This run uses the IHP SG13G2 PDK with a modified .lib file. The gates' delay, capacitance and power values were changed, so the results differ from those of the original IHP SG13G2. The other PDK files (.lef, .gds, wire RC) are unchanged.

### config.mk
export PLATFORM = ihp-sg13g2
export DESIGN_NAME = flash_prog_ctrl_flat
export DESIGN_NICKNAME = d
export VERILOG_FILES = /design/src/rtl/flash_prog_ctrl_if.sv /design/src/rtl/flash_prog_ctrl.sv /design/src/flat_wrapper.sv
export SDC_FILE = /design/constraint.sdc
export NUM_CORES = 1
export LEC_CHECK = 0
export BUFFER_PORTS_ARGS = -buffer_cell sg13g2_buf_2
export CORE_ASPECT_RATIO = 0.9
export CORE_UTILIZATION = 35
export CTS_CLUSTER_DIAMETER = 40
export DETAILED_ROUTE_END_ITERATION = 8
export LIB_FILES = /design/modified/sg13g2_stdcell_typ_1p20V_25C.lib
export PLACE_DENSITY = 0.62
export SKIP_LAST_GASP = 1
export SLEW_MARGIN = 30
export SYNTH_ARGS = -nofsm -noshare
export SYNTH_HDL_FRONTEND = slang
export SYNTH_SLANG_ARGS = --single-unit
### constraint.sdc
create_clock -name phi2 -period 2.36 [get_ports phi2]
set_clock_uncertainty 0.15 [all_clocks]
set_input_delay 0 -clock phi2 [delete_from_list [all_inputs] [get_ports phi2]]
set_output_delay 0 -clock phi2 [all_outputs]
set_load 0.02 [all_outputs]
### src/rtl/flash_prog_ctrl_if.sv
// ---------------------------------------------------------------------------
// flash_prog_ctrl_if
// Bundles the CPU register-window signals and the parallel flash bus used by
// flash_prog_ctrl.
//   CPU side : cctl_n, r_w, cart_a, cart_d_in  -> controller
//              reg_rd_en, reg_rd_data           <- controller
//   Flash    : rom_a, rom_d_out, rom_d_oe, ce_n, oe_n, we_n <- controller
//              rom_d_in                                      -> controller
//   Status   : own, busy                                     <- controller
// Modports: slave = the controller, master = host/top level and flash.
// ---------------------------------------------------------------------------
interface flash_prog_ctrl_if;
    logic        cctl_n;
    logic        r_w;
    logic [7:0]  cart_a;
    logic [7:0]  cart_d_in;
    logic        reg_rd_en;
    logic [7:0]  reg_rd_data;
    logic        own;
    logic        busy;
    logic [18:0] rom_a;
    logic [7:0]  rom_d_out;
    logic        rom_d_oe;
    logic [7:0]  rom_d_in;
    logic        ce_n;
    logic        oe_n;
    logic        we_n;

    modport master (
        output cctl_n, r_w, cart_a, cart_d_in, rom_d_in,
        input  reg_rd_en, reg_rd_data, own, busy,
        input  rom_a, rom_d_out, rom_d_oe, ce_n, oe_n, we_n
    );

    modport slave (
        input  cctl_n, r_w, cart_a, cart_d_in, rom_d_in,
        output reg_rd_en, reg_rd_data, own, busy,
        output rom_a, rom_d_out, rom_d_oe, ce_n, oe_n, we_n
    );
endinterface

### src/rtl/flash_prog_ctrl.sv
// ---------------------------------------------------------------------------
// flash_prog_ctrl
// In-system programming sequencer for an SST39SF040-class 512k x 8 flash.
// The host fills ADDR/DATA through an 8-byte window in $D5xx CCTL space and
// writes a command; the block then owns the ROM bus, issues the JEDEC unlock
// and command writes, polls the DQ6 toggle bit until it settles and reports
// busy/error/done in STATUS.
// Ports:
//   phi2  - clock, all state changes on the rising edge
//   reset - synchronous, active high
//   bus   - flash_prog_ctrl_if.slave (CPU window, flash bus, own/busy)
// Optional feature: define FLASH_PROG_AUTOINC_EN to advance ADDR by one
// (wrapping 7FFFF->00000) after each successful byte program.
// ---------------------------------------------------------------------------
module flash_prog_ctrl #(
    parameter logic [4:0]  BASE      = 5'b11000,
    parameter logic [19:0] TIMEOUT   = 20'd400000,
    parameter int          WP_CYCLES = 1
) (
    input  logic              phi2,
    input  logic              reset,
    flash_prog_ctrl_if.slave  bus
);
    typedef enum logic [2:0] {IDLE, W_SETUP, W_PULSE, W_HOLD, P_RD1, P_RD2, RECOVER} state_t;
    typedef enum logic [1:0] {OP_PROG, OP_SECTOR, OP_CHIP, OP_ABORT} op_t;

    localparam logic [2:0] WP = 3'(WP_CYCLES);

    state_t      state;
    op_t         op;
    op_t         cmd_op;
    logic        cmd_valid;
    logic [18:0] addr;
    logic [7:0]  data;
    logic        error, done, own, busy;
    logic [2:0]  step, pulse_cnt;
    logic [1:0]  rec_phase;
    logic [19:0] to_cnt;
    logic        have_prev, prev_dq6;
    logic [18:0] rom_a;
    logic [7:0]  rom_d_out;
    logic        rom_d_oe, ce_n, oe_n, we_n;
    logic        hit, wr_hit, cur_last;
    logic [2:0]  offset;
    logic [26:0] first_entry, next_entry;

    // Address/data of one step of the JEDEC sequence for a given operation.
    function automatic logic [26:0] seq_entry(input op_t o, input logic [2:0] idx,
                                              input logic [18:0] a, input logic [7:0] d);
        logic [26:0] e;
        e = {19'h05555, 8'hAA};
        if (o == OP_ABORT) begin
            e = {19'h00000, 8'hF0};
        end else begin
            case (idx)
                3'd0:    e = {19'h05555, 8'hAA};
                3'd1:    e = {19'h02AAA, 8'h55};
                3'd2:    e = {19'h05555, (o == OP_PROG) ? 8'hA0 : 8'h80};
                3'd3:    e = (o == OP_PROG) ? {a, d} : {19'h05555, 8'hAA};
                3'd4:    e = {19'h02AAA, 8'h55};
                default: e = (o == OP_SECTOR) ? {a[18:12], 12'h000, 8'h30} : {19'h05555, 8'h10};
            endcase
        end
        return e;
    endfunction

    assign offset      = bus.cart_a[2:0];
    assign hit         = ~bus.cctl_n & (bus.cart_a[7:3] == BASE);
    assign wr_hit      = hit & ~bus.r_w;
    assign first_entry = seq_entry(cmd_op, 3'd0, addr, data);
    assign next_entry  = seq_entry(op, step + 3'd1, addr, data);
    assign cur_last    = (op == OP_ABORT) ? (step == 3'd0) :
                         (op == OP_PROG)  ? (step == 3'd3) : (step == 3'd5);

    // Command byte decode; anything outside 01..04 is dropped.
    always_comb begin
        cmd_valid = 1'b1;
        cmd_op    = OP_PROG;
        case (bus.cart_d_in)
            8'h01:   cmd_op = OP_PROG;
            8'h02:   cmd_op = OP_SECTOR;
            8'h03:   cmd_op = OP_CHIP;
            8'h04:   cmd_op = OP_ABORT;
            default: cmd_valid = 1'b0;
        endcase
    end

    // Register window read mux; the top level gates it onto cart_d.
    always_comb begin
        bus.reg_rd_data = 8'h00;
        case (offset)
            3'd0:    bus.reg_rd_data = addr[7:0];
            3'd1:    bus.reg_rd_data = addr[15:8];
            3'd2:    bus.reg_rd_data = {5'b00000, addr[18:16]};
            3'd3:    bus.reg_rd_data = data;
            3'd5:    bus.reg_rd_data = {busy, error, done, 5'b00000};
            default: bus.reg_rd_data = 8'h00;
        endcase
    end

    assign bus.reg_rd_en = hit & bus.r_w;
    assign bus.own       = own;
    assign bus.busy      = busy;
    assign bus.rom_a     = rom_a;
    assign bus.rom_d_out = rom_d_out;
    assign bus.rom_d_oe  = rom_d_oe;
    assign bus.ce_n      = ce_n;
    assign bus.oe_n      = oe_n;
    assign bus.we_n      = we_n;

    // Register writes plus the sequencer. Strobes are registered and are
    // loaded with the values of the state being entered, so every bus phase
    // is glitch-free. The poll read is sampled on the P_RD1->P_RD2 edge while
    // oe_n is still low. Later assignments (FSM) override the STATUS clear
    // when both happen on the same edge.
    always_ff @(posedge phi2) begin
        if (reset) begin
            state     <= IDLE;
            op        <= OP_PROG;
            addr      <= 19'h00000;
            data      <= 8'h00;
            error     <= 1'b0;
            done      <= 1'b0;
            own       <= 1'b0;
            busy      <= 1'b0;
            step      <= 3'd0;
            pulse_cnt <= 3'd0;
            rec_phase <= 2'd0;
            to_cnt    <= 20'd0;
            have_prev <= 1'b0;
            prev_dq6  <= 1'b0;
            rom_a     <= 19'h00000;
            rom_d_out <= 8'h00;
            rom_d_oe  <= 1'b0;
            ce_n      <= 1'b1;
            oe_n      <= 1'b1;
            we_n      <= 1'b1;
        end else begin
            if (wr_hit) begin
                case (offset)
                    3'd0:    if (!busy) addr[7:0]   <= bus.cart_d_in;
                    3'd1:    if (!busy) addr[15:8]  <= bus.cart_d_in;
                    3'd2:    if (!busy) addr[18:16] <= bus.cart_d_in[2:0];
                    3'd3:    if (!busy) data        <= bus.cart_d_in;
                    3'd5: begin
                        error <= 1'b0;
                        done  <= 1'b0;
                    end
                    default: ;
                endcase
            end

            case (state)
                IDLE: begin
                    if (wr_hit && offset == 3'd4 && cmd_valid) begin
                        op        <= cmd_op;
                        step      <= 3'd0;
                        rom_a     <= first_entry[26:8];
                        rom_d_out <= first_entry[7:0];
                        rom_d_oe  <= 1'b1;
                        ce_n      <= 1'b0;
                        oe_n      <= 1'b1;
                        we_n      <= 1'b1;
                        own       <= 1'b1;
                        busy      <= 1'b1;
                        error     <= 1'b0;
                        done      <= 1'b0;
                        state     <= W_SETUP;
                    end
                end
                W_SETUP: begin
                    we_n      <= 1'b0;
                    pulse_cnt <= 3'd1;
                    state     <= W_PULSE;
                end
                W_PULSE: begin
                    if (pulse_cnt == WP) begin
                        we_n  <= 1'b1;
                        ce_n  <= 1'b1;
                        state <= W_HOLD;
                    end else begin
                        pulse_cnt <= pulse_cnt + 3'd1;
                    end
                end
                W_HOLD: begin
                    if (!cur_last) begin
                        step      <= step + 3'd1;
                        rom_a     <= next_entry[26:8];
                        rom_d_out <= next_entry[7:0];
                        ce_n      <= 1'b0;
                        state     <= W_SETUP;
                    end else if (op == OP_ABORT) begin
                        done     <= 1'b1;
                        own      <= 1'b0;
                        busy     <= 1'b0;
                        rom_d_oe <= 1'b0;
                        rom_a    <= 19'h00000;
                        state    <= IDLE;
                    end else begin
                        rom_d_oe  <= 1'b0;
                        rom_a     <= addr;
                        ce_n      <= 1'b0;
                        oe_n      <= 1'b0;
                        to_cnt    <= 20'd0;
                        have_prev <= 1'b0;
                        state     <= P_RD1;
                    end
                end
                P_RD1: begin
                    to_cnt <= to_cnt + 20'd1;
                    if (have_prev && prev_dq6 == bus.rom_d_in[6]) begin
                        if (op == OP_PROG && bus.rom_d_in != data) error <= 1'b1;
`ifdef FLASH_PROG_AUTOINC_EN
                        else if (op == OP_PROG) addr <= addr + 19'd1;
`endif
                        done     <= 1'b1;
                        own      <= 1'b0;
                        busy     <= 1'b0;
                        ce_n     <= 1'b1;
                        oe_n     <= 1'b1;
                        rom_a    <= 19'h00000;
                        state    <= IDLE;
                    end else if (to_cnt + 20'd1 == TIMEOUT) begin
                        error     <= 1'b1;
                        rom_a     <= 19'h00000;
                        rom_d_out <= 8'hF0;
                        rom_d_oe  <= 1'b1;
                        ce_n      <= 1'b0;
                        oe_n      <= 1'b1;
                        rec_phase <= 2'd0;
                        state     <= RECOVER;
                    end else begin
                        prev_dq6  <= bus.rom_d_in[6];
                        have_prev <= 1'b1;
                        ce_n      <= 1'b1;
                        oe_n      <= 1'b1;
                        state     <= P_RD2;
                    end
                end
                P_RD2: begin
                    to_cnt <= to_cnt + 20'd1;
                    if (to_cnt + 20'd1 == TIMEOUT) begin
                        error     <= 1'b1;
                        rom_a     <= 19'h00000;
                        rom_d_out <= 8'hF0;
                        rom_d_oe  <= 1'b1;
                        ce_n      <= 1'b0;
                        rec_phase <= 2'd0;
                        state     <= RECOVER;
                    end else begin
                        ce_n  <= 1'b0;
                        oe_n  <= 1'b0;
                        state <= P_RD1;
                    end
                end
                RECOVER: begin
                    // Single F0 reset write: setup, WP_CYCLES pulse, hold.
                    case (rec_phase)
                        2'd0: begin
                            we_n      <= 1'b0;
                            pulse_cnt <= 3'd1;
                            rec_phase <= 2'd1;
                        end
                        2'd1: begin
                            if (pulse_cnt == WP) begin
                                we_n      <= 1'b1;
                                ce_n      <= 1'b1;
                                rec_phase <= 2'd2;
                            end else begin
                                pulse_cnt <= pulse_cnt + 3'd1;
                            end
                        end
                        default: begin
                            done     <= 1'b1;
                            own      <= 1'b0;
                            busy     <= 1'b0;
                            rom_d_oe <= 1'b0;
                            rom_a    <= 19'h00000;
                            state    <= IDLE;
                        end
                    endcase
                end
                default: state <= IDLE;
            endcase
        end
    end
endmodule

### src/flat_wrapper.sv
// flat-port wrapper written by rule: the top's interface ports become plain ports
module flash_prog_ctrl_flat 
#(
    parameter logic [4:0]  BASE      = 5'b11000,
    parameter logic [19:0] TIMEOUT   = 20'd400000,
    parameter int          WP_CYCLES = 1
)
  (phi2, reset, bus_cctl_n, bus_r_w, bus_cart_a, bus_cart_d_in, bus_rom_d_in, bus_reg_rd_en, bus_reg_rd_data, bus_own, bus_busy, bus_rom_a, bus_rom_d_out, bus_rom_d_oe, bus_ce_n, bus_oe_n, bus_we_n);
  flash_prog_ctrl_if bus_i ();
  input  logic phi2;
  input  logic reset;
  input wire logic [$bits(bus_i.cctl_n)-1:0] bus_cctl_n;
  input wire logic [$bits(bus_i.r_w)-1:0] bus_r_w;
  input wire logic [$bits(bus_i.cart_a)-1:0] bus_cart_a;
  input wire logic [$bits(bus_i.cart_d_in)-1:0] bus_cart_d_in;
  input wire logic [$bits(bus_i.rom_d_in)-1:0] bus_rom_d_in;
  output wire logic [$bits(bus_i.reg_rd_en)-1:0] bus_reg_rd_en;
  output wire logic [$bits(bus_i.reg_rd_data)-1:0] bus_reg_rd_data;
  output wire logic [$bits(bus_i.own)-1:0] bus_own;
  output wire logic [$bits(bus_i.busy)-1:0] bus_busy;
  output wire logic [$bits(bus_i.rom_a)-1:0] bus_rom_a;
  output wire logic [$bits(bus_i.rom_d_out)-1:0] bus_rom_d_out;
  output wire logic [$bits(bus_i.rom_d_oe)-1:0] bus_rom_d_oe;
  output wire logic [$bits(bus_i.ce_n)-1:0] bus_ce_n;
  output wire logic [$bits(bus_i.oe_n)-1:0] bus_oe_n;
  output wire logic [$bits(bus_i.we_n)-1:0] bus_we_n;
  assign bus_i.cctl_n = bus_cctl_n;
  assign bus_i.r_w = bus_r_w;
  assign bus_i.cart_a = bus_cart_a;
  assign bus_i.cart_d_in = bus_cart_d_in;
  assign bus_i.rom_d_in = bus_rom_d_in;
  assign bus_reg_rd_en = bus_i.reg_rd_en;
  assign bus_reg_rd_data = bus_i.reg_rd_data;
  assign bus_own = bus_i.own;
  assign bus_busy = bus_i.busy;
  assign bus_rom_a = bus_i.rom_a;
  assign bus_rom_d_out = bus_i.rom_d_out;
  assign bus_rom_d_oe = bus_i.rom_d_oe;
  assign bus_ce_n = bus_i.ce_n;
  assign bus_oe_n = bus_i.oe_n;
  assign bus_we_n = bus_i.we_n;
  flash_prog_ctrl #(.BASE(BASE), .TIMEOUT(TIMEOUT), .WP_CYCLES(WP_CYCLES)) u_core (.phi2(phi2), .reset(reset), .bus(bus_i));
endmodule
### ihp-sg13g2_excerpts/config.mk
# From ihp-sg13g2/config.mk (excerpt)
# The design's config.mk overrides what is set with ?=.
export DONT_USE_CELLS += \
sg13g2_lgcp_1 \
sg13g2_sighold \
sg13g2_slgcp_1 \
sg13g2_dfrbp_2
export CORE_MARGIN ?= 17.5
export PLACE_DENSITY ?= 0.65
export MIN_ROUTING_LAYER    ?= Metal2
export MAX_ROUTING_LAYER    ?= Metal5
### ihp-sg13g2_excerpts/tech.lef
# From ihp-sg13g2/lef/sg13g2_tech.lef (excerpt)
LAYER Metal2
  TYPE ROUTING ;
  DIRECTION VERTICAL ;
  PITCH 0.48 ;
  WIDTH 0.20 ;
END Metal2
LAYER Metal3
  TYPE ROUTING ;
  DIRECTION HORIZONTAL ;
  PITCH 0.42 ;
  WIDTH 0.20 ;
END Metal3
LAYER Metal4
  TYPE ROUTING ;
  DIRECTION VERTICAL ;
  PITCH 0.48 ;
  WIDTH 0.20 ;
END Metal4
LAYER Metal5
  TYPE ROUTING ;
  DIRECTION HORIZONTAL ;
  PITCH 0.42 ;
  WIDTH 0.20 ;
END Metal5
# From ihp-sg13g2/lef/sg13g2_stdcell.lef (excerpt)
SITE CoreSite
  CLASS CORE ;
  SIZE 0.48 BY 3.78 ;
END CoreSite
### ihp-sg13g2_excerpts/setRC.tcl
# From ihp-sg13g2/setRC.tcl (excerpt)
# Resistance in kohm and capacitance in pF, per um of wire. Final timing uses extracted values instead.
set_layer_rc -layer Metal2 -resistance 2.53519E-03 -capacitance 1.69121E-04
set_layer_rc -layer Metal3 -resistance 1.54329E-03 -capacitance 1.82832E-04
set_layer_rc -layer Metal4 -resistance 6.31424E-04 -capacitance 1.66454E-04
set_layer_rc -layer Metal5 -resistance 6.84051E-04 -capacitance 8.57431E-05
set_wire_rc -signal -resistance 2.07259E-03 -capacitance 1.73072E-04
set_wire_rc -clock -resistance 2.48603E-03 -capacitance 1.44812E-04
### ihp-sg13g2_excerpts/modified/cells.lib
/* Modified .lib (not the original IHP SG13G2 values) */
/* An excerpt, not the whole library; the values are the modified ones that the flow read. It holds,
   for a selection of cell families, the type with the most total area after synthesis of the first
   run. It also covers part of the worst setup path after layout of the first run. Some of that
   path's arcs have their delay table, with only the index points near the path's slews and loads.
   Where several tables fit an arc's edges, the slowest sets its delay; tables that set no delay on
   this path are left out. The other tables are samples, cut to their first index points. Other
   cells, attributes and tables are omitted. */
/* /design/modified/sg13g2_stdcell_typ_1p20V_25C.lib (modified) */
library (sg13g2_stdcell_typ_1p20V_25C) {
  delay_model : table_lookup;
  capacitive_load_unit (1,pf);
  leakage_power_unit : "1pW";
  time_unit : "1ns";
  voltage_unit : "1V";
  nom_voltage : 1.2;
  power_lut_template (POWER_7x7ds1) {
    variable_1 : input_transition_time;
    variable_2 : total_output_net_capacitance;
  }
  lu_table_template (TIMING_DELAY_7x7ds1) {
    variable_1 : input_net_transition;
    variable_2 : total_output_net_capacitance;
  }
  power_lut_template (passive_POWER_7x1ds1) {
    variable_1 : input_transition_time;
  }
  cell (sg13g2_a21oi_1) {
    area : 9.072;
    cell_leakage_power : 113.332;
    pin (Y) {
      direction : "output";
      function : "!((A1*A2)+B1)";
      internal_power () {
        related_pin : "B1";
        rise_power (POWER_7x7ds1) {
          index_1 ("0.0186, 0.0966");
          index_2 ("0.001, 0.0234, 0.039");
          values ( \
            "0.00141106, 0.0016926, 0.00166662", \
            "0.00137366, 0.00153601, 0.00156623" \
          );
        }
      }
    }
    pin (A1) {
      direction : "input";
      capacitance : 0.00271253;
      rise_capacitance : 0.00268733;
      fall_capacitance : 0.00273773;
    }
    pin (A2) {
      direction : "input";
      capacitance : 0.00274454;
      rise_capacitance : 0.00278624;
      fall_capacitance : 0.00270284;
    }
    pin (B1) {
      direction : "input";
      capacitance : 0.00259046;
      rise_capacitance : 0.00265392;
      fall_capacitance : 0.00252701;
    }
  }
  cell (sg13g2_a221oi_1) {
    area : 14.5152;
    pin (Y) {
      direction : "output";
      function : "!((A1*A2)+(B1*B2)+C1)";
      timing () {
        related_pin : "C1";
        timing_sense : negative_unate;
        timing_type : combinational;
        when : "(!A1 * !A2 * B1 * !B2)";
        cell_rise (TIMING_DELAY_7x7ds1) {
          index_1 ("0.0186, 0.0966");
          index_2 ("0.001, 0.0234");
          values ( \
            "0.0693524, 0.259789", \
            "0.101726, 0.296605" \
          );
        }
      }
    }
    pin (A1) {
      direction : "input";
      capacitance : 0.0026699;
      rise_capacitance : 0.00264712;
      fall_capacitance : 0.00269266;
    }
    pin (A2) {
      direction : "input";
      capacitance : 0.00270222;
      rise_capacitance : 0.00274568;
      fall_capacitance : 0.00265877;
    }
    pin (B1) {
      direction : "input";
      capacitance : 0.00263208;
      rise_capacitance : 0.00262459;
      fall_capacitance : 0.00263956;
    }
    pin (B2) {
      direction : "input";
      capacitance : 0.00271853;
      rise_capacitance : 0.00277672;
      fall_capacitance : 0.00266035;
    }
    pin (C1) {
      direction : "input";
      capacitance : 0.00257031;
      rise_capacitance : 0.00264003;
      fall_capacitance : 0.00250059;
    }
  }
  cell (sg13g2_and2_1) {
    area : 9.072;
    cell_leakage_power : 152.747;
    pin (X) {
      direction : "output";
      function : "(A*B)";
      timing () {
        related_pin : "A";
        timing_sense : positive_unate;
        timing_type : combinational;
        cell_rise (TIMING_DELAY_7x7ds1) {
          index_1 ("0.0186, 0.0966, 0.174");
          index_2 ("0.001, 0.0234");
          values ( \
            "0.0835348, 0.170203", \
            "0.124094, 0.211989", \
            "0.15071, 0.239646" \
          );
        }
      }
    }
    pin (A) {
      direction : "input";
      capacitance : 0.00294937;
      rise_capacitance : 0.00295147;
      fall_capacitance : 0.00294726;
    }
    pin (B) {
      direction : "input";
      capacitance : 0.0029419;
      rise_capacitance : 0.00300382;
      fall_capacitance : 0.00287998;
    }
  }
  cell (sg13g2_buf_1) {
    area : 7.2576;
    cell_leakage_power : 134.587;
    pin (X) {
      direction : "output";
      function : "A";
      timing () {
        related_pin : "A";
        timing_sense : positive_unate;
        timing_type : combinational;
        cell_fall (TIMING_DELAY_7x7ds1) {
          index_1 ("0.174, 0.3294, 0.6408");
          index_2 ("0.001, 0.0234");
          values ( \
            "0.141264, 0.219042", \
            "0.177852, 0.260749", \
            "0.226018, 0.317944" \
          );
        }
      }
    }
    pin (A) {
      direction : "input";
      capacitance : 0.00199178;
      rise_capacitance : 0.0020176;
      fall_capacitance : 0.00196596;
    }
  }
  cell (sg13g2_dfrbpq_1) {
    area : 48.9888;
    cell_leakage_power : 740.248;
    pin (Q) {
      direction : "output";
      function : "IQ";
      timing () {
        related_pin : "CLK";
        timing_sense : non_unate;
        timing_type : rising_edge;
        cell_rise (TIMING_DELAY_7x7ds1) {
          index_1 ("0.0186, 0.0966");
          index_2 ("0.001, 0.0234");
          values ( \
            "0.164128, 0.232634", \
            "0.203577, 0.272687" \
          );
        }
      }
    }
    pin (CLK) {
      direction : "input";
      capacitance : 0.00282507;
      rise_capacitance : 0.00302874;
      fall_capacitance : 0.00258746;
      internal_power () {
        rise_power (passive_POWER_7x1ds1) {
          index_1 ("0.0186, 0.0966, 0.174");
          values ( \
            "0.0114887, 0.0110869, 0.0111144" \
          );
        }
      }
    }
    pin (D) {
      direction : "input";
      capacitance : 0.00144801;
      rise_capacitance : 0.00143772;
      fall_capacitance : 0.00145831;
    }
    pin (RESET_B) {
      direction : "input";
      capacitance : 0.00518839;
      rise_capacitance : 0.00519852;
      fall_capacitance : 0.00517995;
    }
    ff (IQ,IQN) {
      clear : "RESET_B'";
      clocked_on : "CLK";
      next_state : "D";
    }
  }
  cell (sg13g2_inv_1) {
    area : 5.4432;
    cell_leakage_power : 59.223;
    pin (Y) {
      direction : "output";
      function : "!(A)";
      timing () {
        related_pin : "A";
        timing_sense : negative_unate;
        timing_type : combinational;
        cell_rise (TIMING_DELAY_7x7ds1) {
          index_1 ("0.0186, 0.0966");
          index_2 ("0.001, 0.0234");
          values ( \
            "0.0294075, 0.121403", \
            "0.0569618, 0.182152" \
          );
        }
      }
    }
    pin (A) {
      direction : "input";
      capacitance : 0.0025807;
      rise_capacitance : 0.00262728;
      fall_capacitance : 0.00253414;
    }
  }
  cell (sg13g2_mux2_1) {
    area : 18.144;
    cell_leakage_power : 280.826;
    pin (X) {
      direction : "output";
      function : "(!S*A0)+(S*A1)";
      timing () {
        related_pin : "A0";
        timing_sense : positive_unate;
        timing_type : combinational;
        cell_rise (TIMING_DELAY_7x7ds1) {
          index_1 ("0.0186, 0.0966, 0.174");
          index_2 ("0.001, 0.0234");
          values ( \
            "0.0979808, 0.185564", \
            "0.142025, 0.230021", \
            "0.171996, 0.2611" \
          );
        }
      }
    }
    pin (A0) {
      direction : "input";
      capacitance : 0.00266933;
      rise_capacitance : 0.00271009;
      fall_capacitance : 0.00262856;
    }
    pin (A1) {
      direction : "input";
      capacitance : 0.00276923;
      rise_capacitance : 0.00280982;
      fall_capacitance : 0.00272863;
    }
    pin (S) {
      direction : "input";
      capacitance : 0.0048483;
      rise_capacitance : 0.00489273;
      fall_capacitance : 0.00480387;
    }
  }
  cell (sg13g2_nand2_1) {
    area : 7.2576;
    cell_leakage_power : 126.743;
    pin (Y) {
      direction : "output";
      function : "!(A*B)";
    }
    pin (A) {
      direction : "input";
      capacitance : 0.0026262;
      rise_capacitance : 0.00266415;
      fall_capacitance : 0.00258824;
    }
    pin (B) {
      direction : "input";
      capacitance : 0.00271009;
      rise_capacitance : 0.00281739;
      fall_capacitance : 0.00260278;
    }
  }
  cell (sg13g2_nand2_2) {
    area : 10.8864;
    pin (Y) {
      direction : "output";
      function : "!(A*B)";
      timing () {
        related_pin : "B";
        timing_sense : negative_unate;
        timing_type : combinational;
        cell_rise (TIMING_DELAY_7x7ds1) {
          index_1 ("0.0186, 0.0966");
          index_2 ("0.001, 0.0468");
          values ( \
            "0.0403648, 0.148133", \
            "0.0799872, 0.218947" \
          );
        }
      }
    }
    pin (A) {
      direction : "input";
      capacitance : 0.00508837;
      rise_capacitance : 0.00517264;
      fall_capacitance : 0.00500412;
    }
    pin (B) {
      direction : "input";
      capacitance : 0.00519895;
      rise_capacitance : 0.0054166;
      fall_capacitance : 0.00498129;
    }
  }
  cell (sg13g2_nor2_1) {
    area : 7.2576;
    cell_leakage_power : 101.996;
    pin (Y) {
      direction : "output";
      function : "!(A+B)";
    }
    pin (A) {
      direction : "input";
      capacitance : 0.00367922;
      rise_capacitance : 0.00364474;
      fall_capacitance : 0.00371371;
    }
    pin (B) {
      direction : "input";
      capacitance : 0.00353206;
      rise_capacitance : 0.00362125;
      fall_capacitance : 0.00344286;
    }
  }
  cell (sg13g2_nor4_2) {
    area : 21.7728;
    pin (Y) {
      direction : "output";
      function : "!(A+B+C+D)";
      timing () {
        related_pin : "D";
        timing_sense : negative_unate;
        timing_type : combinational;
        cell_rise (TIMING_DELAY_7x7ds1) {
          index_1 ("0.0966, 0.174, 0.3294");
          index_2 ("0.001, 0.0468, 0.078");
          values ( \
            "0.0874026, 0.369186, 0.556466", \
            "0.105454, 0.396764, 0.583862", \
            "0.130703, 0.454894, 0.643102" \
          );
        }
      }
    }
    pin (A) {
      direction : "input";
      capacitance : 0.00696824;
      rise_capacitance : 0.00688774;
      fall_capacitance : 0.00704873;
    }
    pin (B) {
      direction : "input";
      capacitance : 0.00691776;
      rise_capacitance : 0.00689677;
      fall_capacitance : 0.00693874;
    }
    pin (C) {
      direction : "input";
      capacitance : 0.00686319;
      rise_capacitance : 0.00689718;
      fall_capacitance : 0.0068292;
    }
    pin (D) {
      direction : "input";
      capacitance : 0.0066961;
      rise_capacitance : 0.0069196;
      fall_capacitance : 0.0064726;
    }
  }
  cell (sg13g2_o21ai_1) {
    area : 9.072;
    cell_leakage_power : 145.636;
    pin (Y) {
      direction : "output";
      function : "!((A1+A2)*B1)";
      timing () {
        related_pin : "A2";
        timing_sense : negative_unate;
        timing_type : combinational;
        cell_fall (TIMING_DELAY_7x7ds1) {
          index_1 ("0.0966, 0.174, 0.3294");
          index_2 ("0.001, 0.0234");
          values ( \
            "0.0869662, 0.23455", \
            "0.104627, 0.274736", \
            "0.12552, 0.339451" \
          );
        }
      }
      internal_power () {
        related_pin : "B1";
        rise_power (POWER_7x7ds1) {
          index_1 ("0.0186, 0.0966");
          index_2 ("0.001, 0.0234, 0.039");
          values ( \
            "0.00189875, 0.00247455, 0.002466", \
            "0.0017268, 0.00220992, 0.00225361" \
          );
        }
      }
    }
    pin (A1) {
      direction : "input";
      capacitance : 0.0030344;
      rise_capacitance : 0.00311776;
      fall_capacitance : 0.00295103;
    }
    pin (A2) {
      direction : "input";
      capacitance : 0.00300654;
      rise_capacitance : 0.00317479;
      fall_capacitance : 0.00283829;
    }
    pin (B1) {
      direction : "input";
      capacitance : 0.00288867;
      rise_capacitance : 0.00296966;
      fall_capacitance : 0.00280768;
    }
  }
  cell (sg13g2_or2_1) {
    area : 9.072;
    cell_leakage_power : 97.6607;
    pin (X) {
      direction : "output";
      function : "(A+B)";
    }
    pin (A) {
      direction : "input";
      capacitance : 0.00246875;
      rise_capacitance : 0.0024593;
      fall_capacitance : 0.00247819;
    }
    pin (B) {
      direction : "input";
      capacitance : 0.00229712;
      rise_capacitance : 0.00234896;
      fall_capacitance : 0.00224527;
    }
  }
  cell (sg13g2_or4_1) {
    area : 14.5152;
    pin (X) {
      direction : "output";
      function : "(A+B+C+D)";
      timing () {
        related_pin : "B";
        timing_sense : positive_unate;
        timing_type : combinational;
        cell_fall (TIMING_DELAY_7x7ds1) {
          index_1 ("0.0186, 0.0966");
          index_2 ("0.001, 0.0234");
          values ( \
            "0.273801, 0.40507", \
            "0.313855, 0.445361" \
          );
        }
      }
    }
    pin (A) {
      direction : "input";
      capacitance : 0.00258785;
      rise_capacitance : 0.00260102;
      fall_capacitance : 0.00257468;
    }
    pin (B) {
      direction : "input";
      capacitance : 0.00249715;
      rise_capacitance : 0.00253225;
      fall_capacitance : 0.00246206;
    }
    pin (C) {
      direction : "input";
      capacitance : 0.00246439;
      rise_capacitance : 0.00251537;
      fall_capacitance : 0.00241342;
    }
    pin (D) {
      direction : "input";
      capacitance : 0.00238229;
      rise_capacitance : 0.00248657;
      fall_capacitance : 0.00227801;
    }
  }
  cell (sg13g2_tiehi) {
    area : 7.2576;
    cell_leakage_power : 72.5826;
    pin (L_HI) {
      direction : "output";
      function : "1";
    }
  }
  cell (sg13g2_xor2_1) {
    area : 14.5152;
    cell_leakage_power : 267.985;
    pin (X) {
      direction : "output";
      function : "(A^B)";
      timing () {
        related_pin : "A";
        timing_sense : non_unate;
        timing_type : combinational;
        cell_rise (TIMING_DELAY_7x7ds1) {
          index_1 ("0.0186, 0.0966, 0.174");
          index_2 ("0.001, 0.0234");
          values ( \
            "0.0640116, 0.207827", \
            "0.0952002, 0.243906", \
            "0.114287, 0.274277" \
          );
        }
      }
    }
    pin (A) {
      direction : "input";
      capacitance : 0.00471112;
      rise_capacitance : 0.00476719;
      fall_capacitance : 0.00465504;
    }
    pin (B) {
      direction : "input";
      capacitance : 0.0042112;
      rise_capacitance : 0.00427775;
      fall_capacitance : 0.00414465;
    }
  }
}
# results with the modified .lib
# The excerpt's cells in the synthesized netlist of the first run
[synth_cells_by_type]
columns = ["cell_type", "count", "total_area_um2"]
rows = [
  ["dfrbpq_1", 96, 4702.9],
  ["a21oi_1", 100, 907.2],
  ["o21ai_1", 71, 644.1],
  ["mux2_1", 33, 598.8],
  ["nand2_1", 55, 399.2],
  ["nor2_1", 51, 370.1],
  ["buf_1", 50, 362.9],
  ["and2_1", 33, 299.4],
  ["a221oi_1", 16, 232.2],
  ["inv_1", 29, 157.9],
  ["xor2_1", 10, 145.2],
  ["or2_1", 5, 45.4],
  ["nand2_2", 4, 43.5],
  ["or4_1", 3, 43.5],
  ["nor4_2", 1, 21.8],
  ["tiehi", 1, 7.3],
  ["types not in the excerpt (19)", 201, 2156.8],
  ["all cells", 759, 11138.1],
]

# Slew, load and delay along the final worst setup path of the first run
# Loads are pin plus wire capacitance. Wire resistance can move a delay away from a plain table lookup.
[layout_launch]
path_kind = "in2reg"
port_arrival_ns = 0.0000
[layout_path_arcs]
columns = ["cell_type", "arc", "edge_in_out", "wire_delay_in_ns", "input_transition_ns", "output_load_pF", "arc_delay_ns", "t_out_ns"]
rows = [
  ["dlygate4sd3_1", "A->X", "fall->fall", 0.0001, 0.0001, 0.0051, 0.4866, 0.4866],
  ["buf_2", "A->X", "fall->fall", 0.0001, 0.0573, 0.0301, 0.1584, 0.6450],
  ["or4_1", "B->X", "fall->fall", 0.0005, 0.0783, 0.0229, 0.4327, 1.0782],
  ["nor4_2", "D->Y", "fall->rise", 0.0003, 0.1595, 0.0216, 0.2321, 1.3106],
  ["nand3_1", "A->Y", "rise->fall", 0.0004, 0.2434, 0.0075, 0.2442, 1.5552],
  ["buf_1", "A->X", "fall->fall", 0.0000, 0.1979, 0.0134, 0.1904, 1.7457],
  ["nand2_2", "B->Y", "fall->rise", 0.0001, 0.0723, 0.0130, 0.1016, 1.8474],
  ["buf_2", "A->X", "rise->rise", 0.0001, 0.0974, 0.0446, 0.2159, 2.0633],
  ["o21ai_1", "A2->Y", "rise->fall", 0.0011, 0.1343, 0.0035, 0.1134, 2.1778],
  ["a221oi_1", "C1->Y", "fall->rise", 0.0000, 0.0786, 0.0070, 0.1458, 2.3236],
]
[layout_path_end]
arrival_time_ns = 2.3237
required_ns = 2.4382
slack_ns = 0.1146

# results with the modified .lib
==> metrics.md, run 1 <==
| Metric | Value |
|---|---|
| Outcome | complete, but fails checks |
| Violated checks | fanout limit |
| GP Congestion | 0.490 |
| Path depth of the worst reg2reg path | 8 |
| Wire length of the first global-routing pass | 37,800 um |
| DP Cell Count | 925 |
| Die X-Extent | 223 um |
| Crit-path max cell delay | 0.49 ns |
| Filler instances | 1,965 |
| # IOs | 70 |
| Cell variety after synth | 35 |
| Starting DRT DRC Count | 243 |
| Normalized max-slew margin | 82.0% |
| Synth Flop Type | dfrbpq_1 |
| Worst Hold Path EP | u_core.error |
| Slew Viols, Final | 0 |
| Power share of the sequential group | 60.4% |
| Clock Tree Buf Depth | 2 |
| Root buffer cell | buf_8 |
| FP Rows | 44 |
| Via count | 5,717 |
| Critical path's slowest cell | dlygate4sd3_1 |
| P_leak | 1460 nW |
| Clock share of power | 36.7% |
| Vias in the first global route | 5,896 |
| Slew @ Worst Pin | 0.452 ns |
| Area grow syn2layout | 20.2% |
| Peak supply drop | 0.00447 V |
| GR Overflow Total | 0 |
| Top cells by area, synth | dfrbpq_1 (42%), a21oi_1 (8.1%), o21ai_1 (5.8%), mux2_1 (5.4%), nand2_1 (3.6%) |
| CP Capture Type | register |
| DR pass1 iterations | 4 |
| CP Cell Sequence | dlygate4sd3_1 > buf_2 > or4_1 > nor4_2 > nand3_1 > buf_1 > nand2_2 > buf_2 > o21ai_1 > a221oi_1 |
| Critical path peak fanout | 8 |
| #FFs+latches synth | 96 |
| Port bufs | 69 |
| Endpoints failing setup | 0 |
| Tot GR Track Use | 7.13% |
| Maximum number of pins on one net before global-route repair | 17 |
| Vias per inst | 5.99 |
| Crit-path most repeated cell | buf_2 |
| Cells after synthesis | 759 |
| Commonest cells in the netlist | a21oi_1 (100), dfrbpq_1 (96), o21ai_1 (71) |
| Kind of critical path | in2reg |
| Worst Hold Class | in2reg |
| Max-fanout violation count | 1 |
| Synth area leader | dfrbpq_1 |
| RR Startpoint | u_core.to_cnt[7] |
| Sequential area share after synthesis | 42.2% |
| Fmax | 445 MHz |
| Switching pwr | 0.540 mW |
| # diodes | 0 |
| Startpoint types | input port |
| Initial antenna violation count | 0 |
| DIE AREA | 0.0456 mm2 |
| Synth top area share | 42.2% |
| Chip height | 204 um |
| Post-route insts no fill | 955 |
| Hold Path Depth | 6 |
| Skew-Pair Late Insertion Delay | 0.40 ns |
| Power consumption | 3.76 mW |
| WL per Instance | 25.2 um |
| Synth Warn # | 1 |
| Combinational share of power | 2.9% |
| Top-count cell post-synth | a21oi_1 |
| WP data arrival | 2.32 ns |
| Int Power | 3.22 mW |
| Sw Share | 14.4% |
| DRC Markers | 0 |
| Max-cap violations | 0 |
| Num tapcells | 0 |
| CTS tree | built |
| Final min period | 2.25 ns |
| Post-Route WL | 24,100 um |
| Clock buffer count from CTS | 17 |
| Initial core utilization | 35.7% |
| Final layout net count | 985 |
| Final hold vios | 0 |
| Worst r2r dst | u_core.bus.rom_d_out[2] |
| Core area | 0.0312 mm2 |
| TritonCTS sink count | 96 |
| Mapped cell area | 0.0111 mm2 |
| Post-DP HPWL | 19,100 um |
| Final worst-path cycle share | 95.1% |
| Post-DRT Antenna Nets | 0 |
| Share of post-route cells with drive strength above 1 | 10.5% |
| Mean Syn Cell Area | 14.7 um2 |
| CTS H-tree lvls | 4 |
| Reg clk slew, reported paths | 0.04 ns |
| Flop-to-flop setup slack | 0.17 ns |
| Required time of the critical path | 2.44 ns |
| RSZ-0062 raised after global routing | true |
| Hold Path Origin | bus_rom_d_in[0] |
| Cell Pwr Density | 281 mW/mm2 |
-- critical path: cells and delay by family --
family	cells	cell delay [ns]
buffers and inverters	4	1.06
and+or+nand+nor	4	1.00
AOI/OAI and AO/OA	2	0.26
-- power by group through the flow --
stage / registers (mW) / clock network, mW / logic (mW)
3_5_place_dp: 2.30 / 0 / 0.0953
2_1_floorplan: 2.30 / 0 / 0.0595
6_report: 2.27 / 1.38 / 0.108
4_1_cts: 2.27 / 1.41 / 0.105
3_3_place_gp: 2.30 / 0 / 0.0949
5_1_grt: 2.27 / 1.47 / 0.120
-- through the flow --
step                      cell area, um2  setup TNS (ns)  worst slack (ns)  hold slack, ns  utilization, %
after floorplan                    11800               0             0.433         -0.0408               -
after global placement             12400               0             0.196           0.146            39.8
after CTS                          13400               0            0.0718          0.0267            42.8
final                              13400               0             0.115          0.0246            42.9
after global routing               13400          -0.117           -0.0426          0.0526            42.9
after detailed placement           12400               0            0.0884           0.149            39.8
-- cell usage in the layout, fill, tap and decap left out, types with 5 or more instances in the layout --
master         synthesis  final
a21oi_1              100     99
dfrbpq_1              96     96
tiehi                  1     96
buf_1                 50     75
buf_2                 23     72
o21ai_1               71     71
nand2_1               55     55
nor2_1                51     51
nor2b_1               35     35
mux2_1                33     33
and2_1                33     33
inv_1                 29     29
nand3_1               25     25
nor3_1                22     22
nand2b_1              16     16
a221oi_1              16     16
buf_16                 0     16
a22oi_1               14     14
nand3b_1              13     13
dlygate4sd3_1          0     12
nand4_1               11     11
nor4_1                11     11
xor2_1                10     10
a21o_1                 9      9
or2_1                  5      5
and4_1                 5      5
-- metal layers --
| metal | routed length (um) | track usage (%) | vias to the layer above |
|---|---|---|---|
| Metal1 | - | - | 3021 |
| Metal2 | 11800 | 15.6 | 2610 |
| Metal3 | 11900 | 12.9 | 84 |
| Metal4 | 374 | 0.133 | 2 |
| Metal5 | 10 | 0 | - |
-- timing repair --
action,CTS,global route
hold buffers,12,0
setup endpoints to repair,0,17
setup buffers,0,1
resized for setup,0,2
hold endpoints to repair,33,0
-- final cells by class --
cell class              count  area (um2)  share of cell area, %
flip-flops and latches     96        4700                   35.1
tie cells                  96         697                   5.21
clock buffers              17         749                   5.60
multi-input cells         554        5610                   41.9
repair buffers            162        1460                   10.9
inverters                  30         165                   1.23
-- sequential cells by signal, summed over array words and instances (netlist names), 2 cells and up --
register and count:
u_core.state 3, u_core.addr 19, u_core.bus.rom_a 19, u_core.rec_phase 2, u_core.bus.rom_d_out 8, u_core.to_cnt 20, u_core.pulse_cnt 3, u_core.op 2
u_core.step 3, u_core.data 8
-- worst max-delay path by stage --
| stage | endpoint | slack, ns | start |
|---|---|---|---|
| floorplan | u_core.bus.rom_d_out[6] | 0.43 | u_core.to_cnt[7] |
| global placement | u_core.bus.rom_a[16] | 0.20 | u_core.to_cnt[5] |
| detailed placement | u_core.bus.rom_a[15] | 0.09 | u_core.to_cnt[5] |
| CTS | u_core.bus.rom_a[17] | 0.07 | u_core.to_cnt[5] |
| global route | u_core.bus.rom_a[18] | -0.04 | u_core.to_cnt[5] |
| finish | u_core.bus.rom_a[2] | 0.11 | bus_cart_d_in[6] |
-- cell families (layout without fill, tap and decap cells) --
kind of cell    Yosys count  after routing  share of synthesized area (%)
mux                      36             36                           6.40
flops                    96             96                           42.2
compound gates          210            210                           18.4
simple gates            297            297                           24.0
other cells               1             96                         0.0652
xor+xnor                 11             11                           1.43
buf+inv                 108            209                           7.43
Power figures use the tool's default switching activity.
==> run 2: changes to the inputs <==
--- a/config.mk
+++ b/config.mk
@@ -11,7 +11,7 @@
 export CTS_CLUSTER_DIAMETER = 40
 export DETAILED_ROUTE_END_ITERATION = 8
 export LIB_FILES = /design/modified/sg13g2_stdcell_typ_1p20V_25C.lib
-export PLACE_DENSITY = 0.62
+export PLACE_DENSITY = 0.48
 export SKIP_LAST_GASP = 1
 export SLEW_MARGIN = 30
 export SYNTH_ARGS = -nofsm -noshare
==> constraint.sdc (replaced) <==
create_clock -name phi2 -period 2.8 [get_ports phi2]
set_clock_uncertainty 0.15 [all_clocks]
set_input_delay 0 -clock phi2 [delete_from_list [all_inputs] [get_ports phi2]]
set_output_delay 0 -clock phi2 [all_outputs]
set_load 0.02 [all_outputs]
# results with the modified .lib
==> metrics.md, run 2 (synthesis gave the netlist of run 1 again) <==
| Metric | Value |
|---|---|
| Slew Viols, Final | 0 (unchanged) |
| Fmax | 396 MHz |
| CTS H-tree lvls | 4 (unchanged) |
| Largest register FFs | 20 (unchanged) |
| FF/Latch Area | 0.00470 mm2 (unchanged) |
| Outcome | complete, but fails checks (unchanged) |
| Tot GR Track Use | 7.72% (was 7.13%) |
| Endpoints failing setup | 0 (unchanged) |
| Maximum number of pins on one net before global-route repair | 17 (unchanged) |
| Pre-CTS setup slack | 0.303 ns (was 0.0884 ns) |
| Most common cell after layout, fill and taps aside | a21oi_1 (unchanged) |
| GR Overflow Total | 0 (unchanged) |
| RSZ-0062 raised after global routing | false (was true) |
| Core area | 0.0312 mm2 (unchanged) |
| Max-cap violations | 0 (unchanged) |
| Setup TNS | 0 ns (unchanged) |
| Max-fanout violation count | 1 (unchanged) |
| Final min period | 2.52 ns |
| Area of the multi-input gates | 0.00560 mm2 (was 0.00561 mm2) |
| Hold Path Depth | 5 (was 6) |
| Post-DP HPWL | 20,700 um (was 19,100 um) |
| Share of post-route cells with drive strength above 1 | 10.1% (was 10.5%) |
| Startpoint types | register (was input port) |
| WP data arrival | 2.65 ns (was 2.32 ns) |
| Slew @ Worst Pin | 0.831 ns (was 0.452 ns) |
| Final layout net count | 979 (was 985) |
| Root buffer cell | buf_8 (unchanged) |
| Post-Route WL | 25,900 um (was 24,100 um) |
| DR pass1 iterations | 4 (unchanged) |
| P_leak | 1470 nW (was 1460 nW) |
| Kind of critical path | reg2reg (was in2reg) |
| GP Congestion | 0.506 (was 0.490) |
| TritonCTS sink count | 96 (unchanged) |
| Fin worst setup slack | 0.276 ns (was 0.115 ns) |
| DRC Markers | 0 (unchanged) |
| Die X-Extent | 223 um (unchanged) |
| Commonest cells after routing, fill and taps aside | a21oi_1 (100), dfrbpq_1 (96), tiehi (96), o21ai_1 (71), buf_2 (71) (was a21oi_1 (99), dfrbpq_1 (96), tiehi (96), buf_1 (75), buf_2 (72)) |
| Top reg by flops | u_core.to_cnt (unchanged) |
| Final instance area | 0.0134 mm2 (about the same) |
| Normalized max-slew margin | 66.9% (was 82.0%) |
| Chip height | 204 um (unchanged) |
| Port bufs | 69 (unchanged) |
| Final core utilization | 42.8% (was 42.9%) |
| Final hold vios | 0 (unchanged) |
| Vias in the first global route | 6,057 (was 5,896) |
| Initial core utilization | 35.7% (unchanged) |
| Starting DRT DRC Count | 235 (was 243) |
| Biggest regs | u_core.to_cnt (20), u_core.addr (19), u_core.bus.rom_a (19) (unchanged) |
| Peak supply drop | 0.0139 V (was 0.00447 V) |
| Filler instances | 1,956 (was 1,965) |
| Vias per inst | 6.03 (was 5.99) |
| Violated checks | fanout limit (unchanged) |
| Power consumption | 3.19 mW (was 3.76 mW) |
| Skew-Pair Late Insertion Delay | 0.40 ns (about the same) |
| Int Power | 2.72 mW (was 3.22 mW) |
| Worst Hold Class | in2reg (unchanged) |
| Path depth of the worst reg2reg path | 7 (was 8) |
| CP Capture Type | register (unchanged) |
| Power share of the sequential group | 60.1% (was 60.4%) |
| Reg clk slew, reported paths | 0.04 ns (about the same) |
| Via count | 5,722 (was 5,717) |
| Cell Pwr Density | 239 mW/mm2 (was 281 mW/mm2) |
| Sw Share | 14.8% (was 14.4%) |
| Clock buffer count from CTS | 17 (unchanged) |
| WL per Instance | 27.3 um (was 25.2 um) |
| CTS tree | built (unchanged) |
| Switching pwr | 0.471 mW (was 0.540 mW) |
| Post-DRT Antenna Nets | 0 (unchanged) |
| # diodes | 0 (unchanged) |
| Combinational share of power | 2.9% (about the same) |
| Placed Area | 0.0123 mm2 (was 0.0124 mm2) |
| CTS resizes | 0 (unchanged) |
| FP Rows | 44 (unchanged) |
| Final worst-path cycle share | 90.1% |
| Clock share of power | 37.0% (was 36.7%) |
| Wire length of the first global-routing pass | 40,600 um (was 37,800 um) |
| Required time of the critical path | 2.93 ns (was 2.44 ns) |
| Critical path peak fanout | 7 (was 8) |
| # IOs | 70 (unchanged) |
| DIE AREA | 0.0456 mm2 (unchanged) |
| Area grow syn2layout | 19.9% (was 20.2%) |
| Initial antenna violation count | 0 (unchanged) |
| Clock Tree Buf Depth | 2 (unchanged) |
| Num tapcells | 0 (unchanged) |
run 2: cell count changes in the layout (fill, tap and decap cells not counted):
cell	previous run	this run
a21oi_1	99	100
a21oi_2	1	0
buf_1	75	66
buf_2	72	71
buf_8	4	2
dlygate4sd3_1	12	18
run 2: timing repair:
action | in CTS | in global routing
endpoints found under the hold margin | 24 | 0
hold buffers | 18 | 0
setup buffers | 0 | 1
setup endpoints to repair | 0 | 1
run 2: area by class of cell:
| type | count | area share (%) |
|---|---|---|
| clock buffers | 17 | 5.61 |
| inverters | 30 | 1.24 |
| multi-input cells | 554 | 41.9 |
| flip-flops and latches | 96 | 35.2 |
| tie cells | 96 | 5.22 |
| repair buffers | 156 | 10.8 |
run 2: layer usage:
layer | vias to the layer above | global-route usage [%] | routed length (um)
Metal1 | 3010 | - | -
Metal2 | 2603 | 17.5 | 13100
Metal3 | 104 | 13.6 | 12300
Metal4 | 5 | 0.0284 | 460
Metal5 | - | 0 | 38
run 2: worst paths after layout:
kind / startpoint / endpoint / slack [ns]
min reg2reg: u_core.to_cnt[18] / u_core.to_cnt[18] / 0.18
max reg2reg: u_core.to_cnt[7] / u_core.prev_dq6 / 0.28
min: bus_r_w / u_core.error / 0.05
max: u_core.to_cnt[7] / u_core.prev_dq6 / 0.28
run 2: per-stage QoR:
stage	hold slack (ns)	cells
global route	0.0346	949
floorplan	-0.0408	854
detailed placement	0.138	913
finish	0.0452	949
global placement	0.130	913
CTS	0.0212	948
run 2: worst max-delay path: stages, from the launching register on:
cell and delay (ns):
dfrbpq_1 0.26, and2_1 0.16, nand4_1 0.36, and4_1 0.33
nor3_1 0.30, nand2b_1 0.24, a21oi_1 0.08, dlygate4sd3_1 0.53
run 2: power groups by stage:
stage / clock [mW] / combinational [mW] / sequential, mW
6_report: 1.18 / 0.0940 / 1.92
5_1_grt: 1.27 / 0.104 / 1.91
4_1_cts: 1.21 / 0.0914 / 1.92
3_5_place_dp: 0 / 0.0806 / 1.94
3_3_place_gp: 0 / 0.0802 / 1.94
2_1_floorplan: 0 / 0.0502 / 1.94
==> run 3: changes to the inputs <==
--- a/config.mk
+++ b/config.mk
@@ -7,11 +7,11 @@
 export LEC_CHECK = 0
 export BUFFER_PORTS_ARGS = -buffer_cell sg13g2_buf_2
 export CORE_ASPECT_RATIO = 0.9
-export CORE_UTILIZATION = 35
+export CORE_UTILIZATION = 60
 export CTS_CLUSTER_DIAMETER = 40
 export DETAILED_ROUTE_END_ITERATION = 8
 export LIB_FILES = /design/modified/sg13g2_stdcell_typ_1p20V_25C.lib
-export PLACE_DENSITY = 0.48
+export PLACE_DENSITY = 0.79
 export SKIP_LAST_GASP = 1
 export SLEW_MARGIN = 30
 export SYNTH_ARGS = -nofsm -noshare
# results with the modified .lib
==> metrics.md, run 3 (synthesis gave the netlist of run 1 again) <==
| Metric | Value |
|---|---|
| Fmax | 381 MHz (was 396 MHz) |
| Worst Hold Path EP | u_core.state[1] (was u_core.error) |
| Max-cap violations | 0 (unchanged) |
| Sw Share | 14.3% (was 14.8%) |
| Post-DP HPWL | 18,800 um (was 20,700 um) |
| Endpoints failing setup | 0 (unchanged) |
| Port bufs | 69 (unchanged) |
| FP Rows | 33 (was 44) |
| Hold Path Origin | bus_cart_a[7] (was bus_r_w) |
| Starting DRT DRC Count | 433 (was 235) |
| Switching pwr | 0.452 mW (was 0.471 mW) |
| Top reg by flops | u_core.to_cnt (unchanged) |
| Crit-path max cell delay | 0.51 ns (was 0.53 ns) |
| Required time of the critical path | 2.92 ns (was 2.93 ns) |
| P_leak | 460 nW (was 1470 nW) |
| CTS H-tree lvls | 4 (unchanged) |
| Skew-Pair Late Insertion Delay | 0.39 ns (was 0.40 ns) |
| Slew Viols, Final | 0 (unchanged) |
| Clock buffer count from CTS | 17 (unchanged) |
| Normalized max-slew margin | 66.4% (was 66.9%) |
| Startpoint types | input port (was register) |
| Worst r2r dst | u_core.bus.rom_d_out[4] (was u_core.prev_dq6) |
| Wire length of the first global-routing pass | 38,900 um (was 40,600 um) |
| TritonCTS sink count | 96 (unchanged) |
| CP Capture Type | register (unchanged) |
| Core area | 0.0178 mm2 (was 0.0312 mm2) |
| Tot GR Track Use | 11.4% (was 7.72%) |
| GP Congestion | 0.512 (was 0.506) |
| Filler instances | 797 (was 1,956) |
| Final instance area | 0.0133 mm2 (was 0.0134 mm2) |
| Area grow syn2layout | 19.0% (was 19.9%) |
| GR Overflow Total | 0 (unchanged) |
| Final hold vios | 0 (unchanged) |
| Cell Pwr Density | 239 mW/mm2 (about the same) |
| Combinational share of power | 2.9% (about the same) |
| Biggest regs | u_core.to_cnt (20), u_core.addr (19), u_core.bus.rom_a (19) (unchanged) |
| DIE AREA | 0.0293 mm2 (was 0.0456 mm2) |
| DR pass1 iterations | 8 (was 4) |
| RSZ-0062 raised after global routing | false (unchanged) |
| Clock Tree Buf Depth | 2 (unchanged) |
| # IOs | 70 (unchanged) |
| CP Cell Sequence | dlygate4sd3_1 > buf_2 > or4_1 > nor4_2 > nand3_1 > a22oi_1 > buf_1 > nor3_1 > a21o_1 (was and2_1 > nand4_1 > and4_1 > nor3_1 > nand2b_1 > a21oi_1 > dlygate4sd3_1) |
| Post-DRT Antenna Nets | 0 (unchanged) |
| Die X-Extent | 179 um (was 223 um) |
| Post-CTS Setup Bufs | 0 (unchanged) |
| Share of post-route cells with drive strength above 1 | 9.99% (was 10.1%) |
| Critical path's slowest cell | a22oi_1 (was dlygate4sd3_1) |
| Kind of critical path | in2reg (was reg2reg) |
| Chip height | 164 um (was 204 um) |
| Flop-to-flop setup slack | 0.20 ns (was 0.28 ns) |
| Vias in the first global route | 5,943 (was 6,057) |
| Maximum number of pins on one net before global-route repair | 17 (unchanged) |
| # diodes | 0 (unchanged) |
| WL per Instance | 25.7 um (was 27.3 um) |
| Num tapcells | 0 (unchanged) |
| Path depth of the worst reg2reg path | 7 (unchanged) |
| RR Startpoint | u_core.step[0] (was u_core.to_cnt[7]) |
| Hold Path Depth | 5 (unchanged) |
| Violated checks | fanout limit (unchanged) |
| Via count | 6,051 (was 5,722) |
| Critical path peak fanout | 8 (was 7) |
| Worst Hold Class | in2reg (unchanged) |
| Most common cell after layout, fill and taps aside | a21oi_1 (unchanged) |
| Clock share of power | 36.6% (was 37.0%) |
| Root buffer cell | buf_8 (unchanged) |
| Reg clk slew, reported paths | 0.04 ns (about the same) |
| Slew @ Worst Pin | 0.841 ns (was 0.831 ns) |
| Final min period | 2.63 ns (was 2.52 ns) |
| Initial core utilization | 62.4% (was 35.7%) |
| Peak supply drop | 0.00307 V (was 0.0139 V) |
| Power share of the sequential group | 60.5% (was 60.1%) |
| Outcome | complete, but fails checks (unchanged) |
| CTS tree | built (unchanged) |
| Vias per inst | 6.43 (was 6.03) |
| Setup TNS | 0 ns (unchanged) |
| Commonest cells after routing, fill and taps aside | a21oi_1 (100), dfrbpq_1 (96), tiehi (96), o21ai_1 (71), buf_2 (70) (was a21oi_1 (100), dfrbpq_1 (96), tiehi (96), o21ai_1 (71), buf_2 (71)) |
| WP data arrival | 2.75 ns (was 2.65 ns) |
| Largest register FFs | 20 (unchanged) |
| Max-fanout violation count | 1 (unchanged) |
| DRC Markers | 0 (unchanged) |
| Final layout net count | 971 (was 979) |
| Final worst-path cycle share | 93.8% (was 90.1%) |
| Placed Area | 0.0123 mm2 (about the same) |
| Post-Route WL | 24,200 um (was 25,900 um) |
| Int Power | 2.71 mW (was 2.72 mW) |
| Initial antenna violation count | 0 (unchanged) |
==> run 3: cell types whose count changed in the layout (fill, tap and decap cells not counted), sizes merged <==
cell         delta
buf             -5
dlygate4sd3     -3
==> run 3: how the worst max path moves through the flow <==
stage / start / endpoint / slack, ns / cells past startpoint
2_1_floorplan: u_core.to_cnt[7] / u_core.bus.rom_d_out[6] / 0.87 / 9
3_3_place_gp: u_core.to_cnt[0] / u_core.bus.rom_d_out[0] / 0.41 / 7
3_5_place_dp: u_core.step[0] / u_core.bus.rom_d_out[4] / 0.29 / 7
4_1_cts: bus_cart_d_in[6] / u_core.bus.rom_a[0] / 0.22 / 8
5_1_grt: bus_cart_d_in[6] / u_core.bus.rom_a[4] / 0.06 / 8
6_report: bus_cart_d_in[6] / u_core.bus.rom_a[17] / 0.17 / 9
==> run 3: layer usage <==
metal   wire length (um)  track usage [%]  up-vias
Metal4              1420            0.171        2
Metal5                 4                0        -
Metal2             12300             29.2     2744
Metal3             10400             17.4      323
Metal1                 -                -     2982
==> run 3: cell type report <==
type | count | area [um2] | area share (%)
multi-input cells | 554 | 5600 | 42.3
tie cells | 96 | 697 | 5.26
repair buffers | 148 | 1340 | 10.1
flip-flops and latches | 96 | 4700 | 35.5
inverters | 30 | 165 | 1.25
clock buffers | 17 | 749 | 5.65
==> run 3: worst max-delay path, delay by kind of cell <==
kind / cells / cell delay, ns
and+or+nand+nor: 4 / 1.19
AOI/OAI and AO/OA: 2 / 0.64
buffers and inverters: 3 / 0.92
==> run 3: power by group through the flow <==
stage / Combinational (mW) / Clock [mW] / Sequential (mW)
after floorplan: 0.0502 / 0 / 1.94
after global placement: 0.0751 / 0 / 1.94
after detailed placement: 0.0771 / 0 / 1.94
after CTS: 0.0862 / 1.18 / 1.92
after global routing: 0.0997 / 1.23 / 1.91
final: 0.0906 / 1.16 / 1.92
==> run 3: what timing repair did <==
item                                    CTS  global route
hold endpoints to repair                 32             0
endpoints found under the setup margin    0             1
hold buffers                             15             0
gates resized for setup                   0             1
==> run 3: stage by stage <==
stage	total power [mW]	std cells	setup WS [ns]	util [%]	hold WS (ns)
final	3.17	941	0.174	74.3	0.0475
after detailed placement	2.02	909	0.291	68.7	0.103
after global routing	3.25	941	0.0578	74.3	0.0559
after global placement	2.02	909	0.405	68.7	0.102
after CTS	3.18	941	0.224	74.3	0.0157
after floorplan	1.99	854	0.873	-	-0.0408
